==> config.mk <==
export PLATFORM = ihp-sg13g2
export DESIGN_NAME = cgra_cfg_tile_responder
export DESIGN_NICKNAME = d
export VERILOG_FILES = /design/src/rtl/cgra_cfg_tile_responder.sv
export SDC_FILE = /design/constraint.sdc
export NUM_CORES = 1
export LEC_CHECK = 0
export ABC_AREA = 1
export BUFFER_PORTS_ARGS = -buffer_cell sg13g2_buf_4
export CAP_MARGIN = 20
export CORE_MARGIN = 18
export CORE_UTILIZATION = 35
export DETAILED_ROUTE_END_ITERATION = 10
export PLACE_DENSITY = 0.68
export SLEW_MARGIN = 20
export SYNTH_ARGS = -nofsm -noshare
export SYNTH_HDL_FRONTEND = slang
export SYNTH_SLANG_ARGS = --single-unit
==> constraint.sdc <==
create_clock -name clk -period 1.09 [get_ports clk]
set_input_delay 0.1635 -clock clk [delete_from_list [all_inputs] [get_ports clk]]
set_output_delay 0.1635 -clock clk [all_outputs]
set_load 0.02 [all_outputs]
==> src/rtl/cgra_cfg_tile_responder.sv <==
// CGRA-side cfg endpoint: registers the cfg packet, forwards it down the column,
// commits hits into a local register file and returns reads two cycles later.

package cgra_cfg_pkg;
  localparam int unsigned CgraCfgAddrWidth = 32;
  localparam int unsigned CgraCfgDataWidth = 32;

  typedef struct packed {
    logic [CgraCfgAddrWidth-1:0] cfg_addr;
    logic [CgraCfgDataWidth-1:0] cfg_data;
    logic                        cfg_wr_en;
    logic                        cfg_rd_en;
  } cgra_cfg_t;
endpackage

module cgra_cfg_tile_responder
  import cgra_cfg_pkg::*;
#(
  // Address/data widths must match the packet type in cgra_cfg_pkg.
  parameter int unsigned CGRA_CFG_ADDR_WIDTH = CgraCfgAddrWidth,
  parameter int unsigned CGRA_CFG_DATA_WIDTH = CgraCfgDataWidth,
  parameter int unsigned TILE_ID_WIDTH       = 16,
  parameter int unsigned NUM_REGS            = 8
) (
  input  logic                                    clk,
  input  logic                                    reset_n,
  input  logic [TILE_ID_WIDTH-1:0]                tile_id,
  input  cgra_cfg_t                               cfg_in,
  output cgra_cfg_t                               cfg_out,
  output logic [CGRA_CFG_DATA_WIDTH-1:0]          cfg_rd_data,
  output logic                                    cfg_rd_data_valid,
  output logic [NUM_REGS*CGRA_CFG_DATA_WIDTH-1:0] cfg_regs,
  output logic                                    cfg_err
);

  localparam int unsigned FeatWidth = CGRA_CFG_ADDR_WIDTH - TILE_ID_WIDTH - 8;
  // 9 bits so NUM_REGS = 256 compares correctly against the 8-bit index.
  localparam logic [8:0]  NumRegsCmp = 9'(NUM_REGS);

  cgra_cfg_t                                   s1_q, s1_d;
  logic [NUM_REGS-1:0][CGRA_CFG_DATA_WIDTH-1:0] regs_q, regs_d;
  logic [CGRA_CFG_DATA_WIDTH-1:0]              rd_data_q, rd_data_d;
  logic                                        rd_valid_q, rd_valid_d;
  logic                                        err_q, err_d;

  logic [TILE_ID_WIDTH-1:0] id;
  logic [7:0]               idx;
  logic [FeatWidth-1:0]     feat;
  logic                     hit, idx_ok, wr_hit, rd_hit;

  // Decode the registered packet.
  always_comb begin
    id     = s1_q.cfg_addr[TILE_ID_WIDTH-1:0];
    idx    = s1_q.cfg_addr[TILE_ID_WIDTH +: 8];
    feat   = s1_q.cfg_addr[CGRA_CFG_ADDR_WIDTH-1 -: FeatWidth];
    hit    = (id == tile_id) && (feat == '0);
    idx_ok = ({1'b0, idx} < NumRegsCmp);
    wr_hit = hit && s1_q.cfg_wr_en;
    // Write wins when both enables are set.
    rd_hit = hit && s1_q.cfg_rd_en && !s1_q.cfg_wr_en;
  end

  // Next-state: packet capture, register commit, read response, sticky error.
  always_comb begin
    s1_d       = cfg_in;
    regs_d     = regs_q;
    rd_data_d  = '0;
    rd_valid_d = rd_hit;
    err_d      = err_q;
    // Only in-range indices match, so out-of-range writes drop and reads return 0.
    for (int unsigned i = 0; i < NUM_REGS; i++) begin
      if (idx == 8'(i)) begin
        if (wr_hit) regs_d[i] = s1_q.cfg_data;
        if (rd_hit) rd_data_d = regs_q[i];
      end
    end
    if (hit && s1_q.cfg_wr_en && s1_q.cfg_rd_en) err_d = 1'b1;
    if (hit && !idx_ok && (s1_q.cfg_wr_en || s1_q.cfg_rd_en)) err_d = 1'b1;
  end

  // State registers with asynchronous active-low reset.
  always_ff @(posedge clk or negedge reset_n) begin
    if (!reset_n) begin
      s1_q       <= '0;
      regs_q     <= '0;
      rd_data_q  <= '0;
      rd_valid_q <= 1'b0;
      err_q      <= 1'b0;
    end else begin
      s1_q       <= s1_d;
      regs_q     <= regs_d;
      rd_data_q  <= rd_data_d;
      rd_valid_q <= rd_valid_d;
      err_q      <= err_d;
    end
  end

  assign cfg_out           = s1_q;
  assign cfg_regs          = regs_q;
  assign cfg_rd_data       = rd_data_q;
  assign cfg_rd_data_valid = rd_valid_q;
  assign cfg_err           = err_q;

endmodule
==> ihp-sg13g2_excerpts/config.mk <==
# Some lines of ihp-sg13g2/config.mk
# The design's config.mk overrides what is set with ?=.
export DONT_USE_CELLS += \
sg13g2_lgcp_1 \
sg13g2_sighold \
sg13g2_slgcp_1 \
sg13g2_dfrbp_2
export IO_PLACER_V ?= Metal2
export IO_PLACER_H ?= Metal3
export CORE_MARGIN ?= 17.5
export PLACE_DENSITY ?= 0.65
export MIN_ROUTING_LAYER    ?= Metal2
export MAX_ROUTING_LAYER    ?= Metal5
==> ihp-sg13g2_excerpts/tech.lef <==
# Some lines of ihp-sg13g2/lef/sg13g2_tech.lef
LAYER Metal2
  TYPE ROUTING ;
  DIRECTION VERTICAL ;
  PITCH 0.48 ;
  WIDTH 0.20 ;
END Metal2
LAYER Metal3
  TYPE ROUTING ;
  DIRECTION HORIZONTAL ;
  PITCH 0.42 ;
  WIDTH 0.20 ;
END Metal3
LAYER Metal4
  TYPE ROUTING ;
  DIRECTION VERTICAL ;
  PITCH 0.48 ;
  WIDTH 0.20 ;
END Metal4
LAYER Metal5
  TYPE ROUTING ;
  DIRECTION HORIZONTAL ;
  PITCH 0.42 ;
  WIDTH 0.20 ;
END Metal5
# Some lines of ihp-sg13g2/lef/sg13g2_stdcell.lef
SITE CoreSite
  CLASS CORE ;
  SIZE 0.48 BY 3.78 ;
END CoreSite
==> ihp-sg13g2_excerpts/setRC.tcl <==
# Some lines of ihp-sg13g2/setRC.tcl
# kohm/um and pF/um, for estimates until the routed wires are extracted.
set_layer_rc -layer Metal2 -resistance 2.53519E-03 -capacitance 1.69121E-04
set_layer_rc -layer Metal3 -resistance 1.54329E-03 -capacitance 1.82832E-04
set_layer_rc -layer Metal4 -resistance 6.31424E-04 -capacitance 1.66454E-04
set_layer_rc -layer Metal5 -resistance 6.84051E-04 -capacitance 8.57431E-05
set_wire_rc -signal -resistance 2.07259E-03 -capacitance 1.73072E-04
set_wire_rc -clock -resistance 2.48603E-03 -capacitance 1.44812E-04
==> ihp-sg13g2_excerpts/cells.lib <==
/* Parts of the Liberty data used for synthesis and timing (excerpt, values as in the source).
   Cells: for some kinds of gate, the type with the most total area after synthesis. It also covers
   part of the worst setup path after layout. Some of that path's arcs have their delay table, with
   only the index points near the path's slews and loads. The other tables are samples, cut to their
   first index points. Everything else is left out. */
/* ihp-sg13g2/lib/sg13g2_stdcell_typ_1p20V_25C.lib */
library (sg13g2_stdcell_typ_1p20V_25C) {
  delay_model : table_lookup;
  capacitive_load_unit (1,pf);
  leakage_power_unit : "1pW";
  time_unit : "1ns";
  voltage_unit : "1V";
  input_threshold_pct_fall : 50;
  input_threshold_pct_rise : 50;
  nom_temperature : 25;
  nom_voltage : 1.2;
  output_threshold_pct_fall : 50;
  output_threshold_pct_rise : 50;
  slew_lower_threshold_pct_fall : 20;
  slew_lower_threshold_pct_rise : 20;
  slew_upper_threshold_pct_fall : 80;
  slew_upper_threshold_pct_rise : 80;
  operating_conditions (sg13g2_stdcell_typ_1p20V_25C) {
    process : 1;
    temperature : 25;
    voltage : 1.2;
  }
  power_lut_template (POWER_7x7ds1) {
    variable_1 : input_transition_time;
    variable_2 : total_output_net_capacitance;
  }
  lu_table_template (TIMING_DELAY_7x7ds1) {
    variable_1 : input_net_transition;
    variable_2 : total_output_net_capacitance;
  }
  power_lut_template (passive_POWER_7x1ds1) {
    variable_1 : input_transition_time;
  }
  cell (sg13g2_a22oi_1) {
    area : 10.8486;
    cell_leakage_power : 138.865;
    pin (Y) {
      direction : "output";
      function : "!((A1*A2)+(B1*B2))";
    }
    pin (A1) {
      direction : "input";
      capacitance : 0.00310361;
      rise_capacitance : 0.00308057;
      fall_capacitance : 0.00312665;
    }
    pin (A2) {
      direction : "input";
      capacitance : 0.00309569;
      rise_capacitance : 0.00314706;
      fall_capacitance : 0.00304433;
    }
    pin (B1) {
      direction : "input";
      capacitance : 0.00303787;
      rise_capacitance : 0.00317505;
      fall_capacitance : 0.0029007;
    }
    pin (B2) {
      direction : "input";
      capacitance : 0.00301539;
      rise_capacitance : 0.00307879;
      fall_capacitance : 0.002952;
    }
  }
  cell (sg13g2_buf_1) {
    area : 7.2576;
    pin (X) {
      direction : "output";
      function : "A";
      timing () {
        related_pin : "A";
        timing_sense : positive_unate;
        timing_type : combinational;
        cell_fall (TIMING_DELAY_7x7ds1) {
          index_1 ("0.0966, 0.174");
          index_2 ("0.001, 0.0234, 0.039");
          values ( \
            "0.0854813, 0.142136, 0.177085", \
            "0.105421, 0.163464, 0.198522" \
          );
        }
      }
    }
    pin (A) {
      direction : "input";
      capacitance : 0.00226339;
      rise_capacitance : 0.00229273;
      fall_capacitance : 0.00223405;
    }
  }
  cell (sg13g2_buf_8) {
    area : 23.5872;
    cell_leakage_power : 692.69;
    pin (X) {
      direction : "output";
      function : "A";
    }
    pin (A) {
      direction : "input";
      capacitance : 0.00856578;
      rise_capacitance : 0.00870885;
      fall_capacitance : 0.00842272;
    }
  }
  cell (sg13g2_dfrbpq_1) {
    area : 48.9888;
    cell_leakage_power : 510.516;
    pin (Q) {
      direction : "output";
      function : "IQ";
    }
    pin (CLK) {
      direction : "input";
      capacitance : 0.00276968;
      rise_capacitance : 0.00296935;
      fall_capacitance : 0.00253673;
      internal_power () {
        rise_power (passive_POWER_7x1ds1) {
          index_1 ("0.0186, 0.0966");
          values ( \
            "0.0110468, 0.0106605" \
          );
        }
      }
    }
    pin (D) {
      direction : "input";
      capacitance : 0.00141962;
      rise_capacitance : 0.00140953;
      fall_capacitance : 0.00142972;
    }
    pin (RESET_B) {
      direction : "input";
      capacitance : 0.00508666;
      rise_capacitance : 0.00509659;
      fall_capacitance : 0.00507838;
    }
    ff (IQ,IQN) {
      clear : "RESET_B'";
      clocked_on : "CLK";
      next_state : "D";
    }
  }
  cell (sg13g2_dfrbpq_2) {
    area : 50.8032;
    pin (Q) {
      direction : "output";
      function : "IQ";
      timing () {
        related_pin : "CLK";
        timing_sense : non_unate;
        timing_type : rising_edge;
        cell_fall (TIMING_DELAY_7x7ds1) {
          index_1 ("0.0186, 0.0966, 0.174");
          index_2 ("0.001, 0.0468");
          values ( \
            "0.166796, 0.229169", \
            "0.204373, 0.266674", \
            "0.229688, 0.291984" \
          );
        }
      }
    }
    pin (CLK) {
      direction : "input";
      capacitance : 0.00277906;
      rise_capacitance : 0.00297907;
      fall_capacitance : 0.00254571;
    }
    pin (D) {
      direction : "input";
      capacitance : 0.00142328;
      rise_capacitance : 0.00141333;
      fall_capacitance : 0.00143324;
    }
    pin (RESET_B) {
      direction : "input";
      capacitance : 0.00513072;
      rise_capacitance : 0.00514108;
      fall_capacitance : 0.00512209;
    }
    ff (IQ,IQN) {
      clear : "RESET_B'";
      clocked_on : "CLK";
      next_state : "D";
    }
  }
  cell (sg13g2_nand2_1) {
    area : 7.2576;
    cell_leakage_power : 81.2456;
    pin (Y) {
      direction : "output";
      function : "!(A*B)";
      timing () {
        related_pin : "A";
        timing_sense : negative_unate;
        timing_type : combinational;
        cell_rise (TIMING_DELAY_7x7ds1) {
          index_1 ("0.0186, 0.0966");
          index_2 ("0.001, 0.0234, 0.039");
          values ( \
            "0.022718, 0.0868603, 0.130096", \
            "0.0437056, 0.129513, 0.174291" \
          );
        }
      }
      internal_power () {
        related_pin : "B";
        rise_power (POWER_7x7ds1) {
          index_1 ("0.0186, 0.0966");
          index_2 ("0.001, 0.0234");
          values ( \
            "0.00191815, 0.00206323", \
            "0.00176814, 0.00192937" \
          );
        }
      }
    }
    pin (A) {
      direction : "input";
      capacitance : 0.00288593;
      rise_capacitance : 0.00292764;
      fall_capacitance : 0.00284422;
    }
    pin (B) {
      direction : "input";
      capacitance : 0.00297812;
      rise_capacitance : 0.00309603;
      fall_capacitance : 0.0028602;
    }
  }
  cell (sg13g2_nor2_1) {
    area : 7.2576;
    cell_leakage_power : 82.9235;
    pin (Y) {
      direction : "output";
      function : "!(A+B)";
    }
    pin (A) {
      direction : "input";
      capacitance : 0.00304068;
      rise_capacitance : 0.00301218;
      fall_capacitance : 0.00306918;
    }
    pin (B) {
      direction : "input";
      capacitance : 0.00291906;
      rise_capacitance : 0.00299277;
      fall_capacitance : 0.00284534;
    }
  }
  cell (sg13g2_nor2_2) {
    area : 10.8864;
    pin (Y) {
      direction : "output";
      function : "!(A+B)";
      timing () {
        related_pin : "A";
        timing_sense : negative_unate;
        timing_type : combinational;
        cell_rise (TIMING_DELAY_7x7ds1) {
          index_1 ("0.0186, 0.0966, 0.174");
          index_2 ("0.0234, 0.039");
          values ( \
            "0.106203, 0.15156", \
            "0.136898, 0.183051", \
            "0.16073, 0.209575" \
          );
        }
      }
    }
    pin (A) {
      direction : "input";
      capacitance : 0.00580332;
      rise_capacitance : 0.0057576;
      fall_capacitance : 0.00584904;
    }
    pin (B) {
      direction : "input";
      capacitance : 0.00560432;
      rise_capacitance : 0.00575112;
      fall_capacitance : 0.00545751;
    }
  }
}
Yosys cells after proc, flatten, opt, wreduce, memory -nomap -nowiden --
Cells that the tools add are included. W data, S select, Z words.
Cells by class: equality and inequality tests 8, $lt $le $gt $ge 1, mux-type cells 18, reductions and logical operators 21
Operators by type and width (count):
- $mux W32 | 16
- $eq A8 B3 Y1 const B | 4
- $eq A16 B16 Y1 | 1
- $eq A8 B2 Y1 const B | 2
- $logic_not A8 Y1 | 2
- $reduce_and A2 Y1 | 8
- $eq A8 B1 Y1 const B | 1
- $lt A8 B4 Y1 const B | 1
- $logic_and A1 B1 Y1 | 7
- $logic_not A1 Y1 | 2
- $mux W1 | 2
- $reduce_bool A2 Y1 | 1
- $logic_or A1 B1 Y1 | 1
Storage, ports and cells: output and inout port bits 356, register bits after elaboration 356

Longest topological paths before layout --
depth in word-level cells 20, gate-level depth with buffers 13

Worst setup path after synthesis --
Ideal clock, no wire load.
path type reg2reg, start point reg s1_q (netlist bit cfg_out[46]), end point reg regs_q (netlist bit cfg_regs[10]), data arrival time 1098 ps, setup time 117 ps, setup slack -125 ps, clock period less this slack 1215 ps, data required time 973 ps, cell stages (with the launch flop) 13, buffers on the path 3, path through dfrbpq_1 nand2b_1 nand2_1 nor2_1 nand2_1 nor2_1 nand2_1 nor3_1 buf_4 buf_8 buf_8 nand3_1 nand2_1
Between the ends: longest elaborated chain between the ends 4
Ends and longest elaborated chain:
- start, declared | RTL line 40 | cgra_cfg_t s1_q, s1_d;
- start signal, assigned | RTL line 84 | s1_q <= '0;
- start signal, assigned | RTL line 90 | s1_q <= s1_d;
- $eq A16 B16 Y1 | RTL line 56 | hit = (id == tile_id) && (feat == '0);
- $logic_and A1 B1 Y1 | RTL line 56
- $logic_and A1 B1 Y1 | RTL line 58 | wr_hit = hit && s1_q.cfg_wr_en;
- $reduce_and A2 Y1 (no line)
- end signal, assigned | RTL line 91 | regs_q <= regs_d;
- end, declared | RTL line 41 | logic [NUM_REGS-1:0][CGRA_CFG_DATA_WIDTH-1:0] regs_q, regs_d;
Every way passes these cells. A chain may end at the register's enable or synchronous reset.

Final worst setup path --
start point reg s1_q (netlist bit cfg_out[57]), end point reg regs_q (netlist bit cfg_regs[210])
Between the ends: longest elaborated chain between the ends 2
Ends and longest elaborated chain:
- $eq A8 B3 Y1 | RTL line 72 | if (idx == 8'(i)) begin
- $reduce_and A2 Y1 (no line)
Every way passes these cells.

Use of the excerpt's cells after synthesis --
Instances and area:
- dfrbpq_1 | count 356, area of all instances 17440.0 sq um
- nand2_1 | count 637, area of all instances 4623.1 sq um
- buf_8 | count 58, area of all instances 1368.1 sq um
- a22oi_1 | count 96, area of all instances 1041.5 sq um
- nor2_1 | count 84, area of all instances 609.6 sq um
- buf_1 | count 34, area of all instances 246.8 sq um
- nor2_2 | count 7, area of all instances 76.2 sq um
- other types (14) | count 444, area of all instances 4381.8 sq um
- total | count 1716, area of all instances 29787.0 sq um

Worst setup path after layout, arc by arc --
Loads are pin plus wire capacitance. Wire resistance can move a delay away from a plain table lookup.
Start of the path: path type reg2reg, launch clock arrival 0.2895 ns
Arc by arc:
- dfrbpq_2 | timing arc CLK -> Q, edges rise -> fall, input wire delay 0.0000 ns, input transition 0.0260 ns, load 0.0096 pF, arc delay 0.1820 ns, output arrival 0.4715 ns
- nor2_2 | timing arc A -> Y, edges fall -> rise, input wire delay 0.0001 ns, input transition 0.0286 ns, load 0.0352 pF, arc delay 0.1439 ns, output arrival 0.6155 ns
- buf_1 | timing arc A -> X, edges rise -> rise, input wire delay 0.0016 ns, input transition 0.1586 ns, load 0.0042 pF, arc delay 0.1091 ns, output arrival 0.7262 ns
- nand4_1 | timing arc B -> Y, edges rise -> fall, input wire delay 0.0000 ns, input transition 0.0321 ns, load 0.0066 pF, arc delay 0.1203 ns, output arrival 0.8465 ns
- buf_1 | timing arc A -> X, edges fall -> fall, input wire delay 0.0000 ns, input transition 0.1243 ns, load 0.0063 pF, arc delay 0.1062 ns, output arrival 0.9528 ns
- nor2_2 | timing arc B -> Y, edges fall -> rise, input wire delay 0.0000 ns, input transition 0.0320 ns, load 0.0249 pF, arc delay 0.1095 ns, output arrival 1.0623 ns
- nand4_1 | timing arc C -> Y, edges rise -> fall, input wire delay 0.0002 ns, input transition 0.1286 ns, load 0.0089 pF, arc delay 0.1779 ns, output arrival 1.2404 ns
- buf_2 | timing arc A -> X, edges fall -> fall, input wire delay 0.0001 ns, input transition 0.1348 ns, load 0.0127 pF, arc delay 0.1253 ns, output arrival 1.3658 ns
- buf_8 | timing arc A -> X, edges fall -> fall, input wire delay 0.0002 ns, input transition 0.0352 ns, load 0.0475 pF, arc delay 0.0868 ns, output arrival 1.4527 ns
- buf_16 | timing arc A -> X, edges fall -> fall, input wire delay 0.0016 ns, input transition 0.0328 ns, load 0.0522 pF, arc delay 0.0785 ns, output arrival 1.5329 ns
- nand2_1 | timing arc A -> Y, edges fall -> rise, input wire delay 0.0016 ns, input transition 0.0257 ns, load 0.0066 pF, arc delay 0.0411 ns, output arrival 1.5756 ns
- nand2_1 | timing arc B -> Y, edges rise -> fall, input wire delay 0.0001 ns, input transition 0.0461 ns, load 0.0069 pF, arc delay 0.0695 ns, output arrival 1.6452 ns
At the end point: data arrival time 1.6453 ns, data required time 1.2520 ns, setup slack -0.3933 ns

==> results.json <==
{
  "routabilityCongestion": 0.566,
  "vias": 16456,
  "ys_seq_area_share_pct": 58.5,
  "die_w_um": 328,
  "regArea_um2": 17500,
  "tritoncts": "built",
  "fmax_mhz": 674,
  "yosys.area.top_type": "dfrbpq_1",
  "cpMaxStageDelayCell": "dfrbpq_2",
  "cts.sinks": 356,
  "cts_root_buffer": "buf_16",
  "irDropWorstVdd_v": 0.0134,
  "worst-path-buf-inv": 5,
  "pwr-share-clk_pct": 38.1,
  "finalSetupViolCount": 290,
  "viasPerCell": 6.21,
  "worst_pin_slew_ns": 0.270,
  "synth_area_per_cell_um2": 17.4,
  "numCtsBuffers": 54,
  "reg2reg_depth": 11,
  "portBuffers": 439,
  "slew_violations": 0,
  "status": "finished, violations left",
  "syn_nets": 1800,
  "p_int_w": 0.0259,
  "power_density_nw_per_um2": 617,
  "cp_top_family": "simple AND/OR/NAND/NOR gates",
  "critical_path_class": "reg -> reg",
  "nFillCells": 3916,
  "power_w": 0.0307,
  "relSlewSlack_pct": 89.2,
  "worst_slack_ns": -0.393,
  "grt_pass1_wl_mm": 138,
  "r2r-start": "cfg_out[57]",
  "place_hpwl_mm": 71.6,
  "postLayoutCellArea_um2": 49700,
  "grt_max_degree": 9,
  "wl_per_cell_um": 36.8,
  "taps": 0,
  "wirelength_mm": 97.7,
  "synth_area_um2": 29800,
  "rows": 76,
  "ctsLongestPathBuffers": 3,
  "max-cap-violations": 0,
  "die-area_um2": 107000,
  "startpoint": "cfg_out[57]",
  "cp_max_fo": 6,
  "violations": "negative setup slack",
  "fin_crit_ns": 1.48,
  "initial_core_util_pct": 35.6,
  "nets": 2733,
  "netlist_top_cells_count": "637 x nand2_1, 356 x dfrbpq_1, 264 x nand3_1",
  "place_area_um2": 39500,
  "synth-seq-cells": 356,
  "fin_crit_sh_pct": 136,
  "area_growth_syn_to_layout_pct": 66.8,
  "die_height_um": 328,
  "drc": 0,
  "antenna_found_initial": 0,
  "path_depth": 11,
  "switching_share_pct": 15.4,
  "yosysWarningCount": 1,
  "finalHoldViolCount": 0,
  "start_kind": "flop",
  "switching_power_w": 0.00471,
  "drtIter0Drc": 1424,
  "rsz0062_at_grt": "true",
  "multi_input_area_um2": 11500,
  "grt_pass1_vias": 16402,
  "drive_gt1_share_pct": 50.6,
  "path_cells": "nor2_2, buf_1, nand4_1, buf_1, nor2_2, nand4_1, buf_2, buf_8, buf_16, nand2_1, nand2_1",
  "core_um2": 83700,
  "grt_overflow_total": 0,
  "synth_cell_type_count": 21,
  "cts_htree_levels": 3,
  "synth_top_area_share_pct": 58.5,
  "r2r_slack_ns": -0.39,
  "antenna_left": 0,
  "yosysMostFrequentCell": "nand2_1",
  "dr.pass1.iters": 6,
  "io_pins": 440,
  "cellLeakagePower_nw": 2770,
  "endpoint_kind": "flop",
  "netlist_instances": 1716,
  "worstPathRequired_ns": 1.25,
  "synthFlopType": "dfrbpq_1",
  "insertion_delay_ns": 0.29,
  "fanout_violations": 0,
  "critical_path.max_stage_delay_ns": 0.18,
  "comb_power_share_pct": 3.8,
  "p_seq_share_pct": 58.1,
  "synth_area_leaders": "dfrbpq_1 59%, nand2_1 16%, nand3_1 8.0%, buf_8 4.6%, a22oi_1 3.5%",
  "diodes": 0,
  "hp-class": "in -> async",
  "cp.arrival_ns": 1.65,
  "track_usage_pct": 11.3,
  "finClkSkew_ns": 0.00647,
  "path_clk_slew_ns": 0.03
}
## layer usage
metal	vias up	track usage, %	routed length (µm)
Metal5	-	0	3
Metal2	7981	29.1	51800
Metal1	7813	-	-
Metal4	2	0.431	5110
Metal3	660	17.1	40800
## worst register-to-register path: cells and delay by family, from the launching register on
kind	cells	stage delay [ns]
flip-flops	1	0.18
buffers and inverters	5	0.52
AND/OR/NAND/NOR	6	0.66
## kinds of logic (layout without fill, tap and decap cells)
family          after synthesis  after routing  synth area share [%]
buf+inv                     171           1106                  8.52
compound gates               96             96                  3.50
simple gates               1082           1082                  28.9
xor+xnor                     11             11                 0.536
flops                       356            356                  58.5
## registers in the layout, summed over array words and instances (netlist names)
name	count
cfg_err	1
cfg_rd_data_valid	1
cfg_rd_data	32
cfg_out	66
cfg_regs	256
## through the flow
step | setup slack (ns) | util, % | hold slack, ns | TNS, ns | cells
CTS | -0.384 | 56.4 | 0.138 | -93.73 | 2623
floorplan | -0.0656 | - | 0.196 | -15.48 | 1716
detailed placement | -1.03 | 47.2 | 0.255 | -136.21 | 2438
global route | -0.493 | 59.4 | 0.141 | -127.38 | 2651
global placement | -0.494 | 47.1 | 0.255 | -110.43 | 2432
finish | -0.393 | 59.4 | 0.181 | -95.38 | 2651
## path summary, 6_finish.rpt
path	endpoint
setup / recovery	cfg_regs[210]
hold / removal	cfg_regs[218]
setup reg to reg	cfg_regs[210]
hold reg to reg	cfg_regs[162]
max in group asynchronous	cfg_regs[9]
min in group clk	cfg_regs[162]
## cells in the final DEF (no fill, tap or decap), drive strengths merged
cell         instances
nor2                91
dlygate4sd3         66
xnor2                9
nand3              264
buf               1022
nand4               14
nor3                 3
a22oi               96
and2                32
xor2                 2
nand2b               9
dfrbpq             356
nand2              667
nor2b                2
inv                 18
## what timing repair did
action                                 CTS  global route
hold buffers                            66             0
endpoints found under the hold margin   66             0
pin swaps                              138           120
setup buffers                           65            38
gates resized for setup                421           349
setup endpoints to repair              290           291
## layout make-up
class / count / share of cell area [%]
multi-input combinational: 1189 / 23.1
clock inverter: 1 / 0.0219
sequential: 356 / 35.2
timing repair buffer: 1031 / 36.3
clock buffer: 57 / 5.20
inverter: 17 / 0.212
## power by group through the flow
| stage | registers (W) | logic (W) | clock network [W] |
|---|---|---|---|
| finish | 0.0178 | 0.00116 | 0.0117 |
| global placement | 0.0179 | 0.000934 | 0 |
| global route | 0.0178 | 0.00123 | 0.0122 |
| floorplan | 0.0180 | 0.000158 | 0 |
| CTS | 0.0178 | 0.00113 | 0.0117 |
| detailed placement | 0.0179 | 0.000949 | 0 |
(Power assumes the default switching activity.)
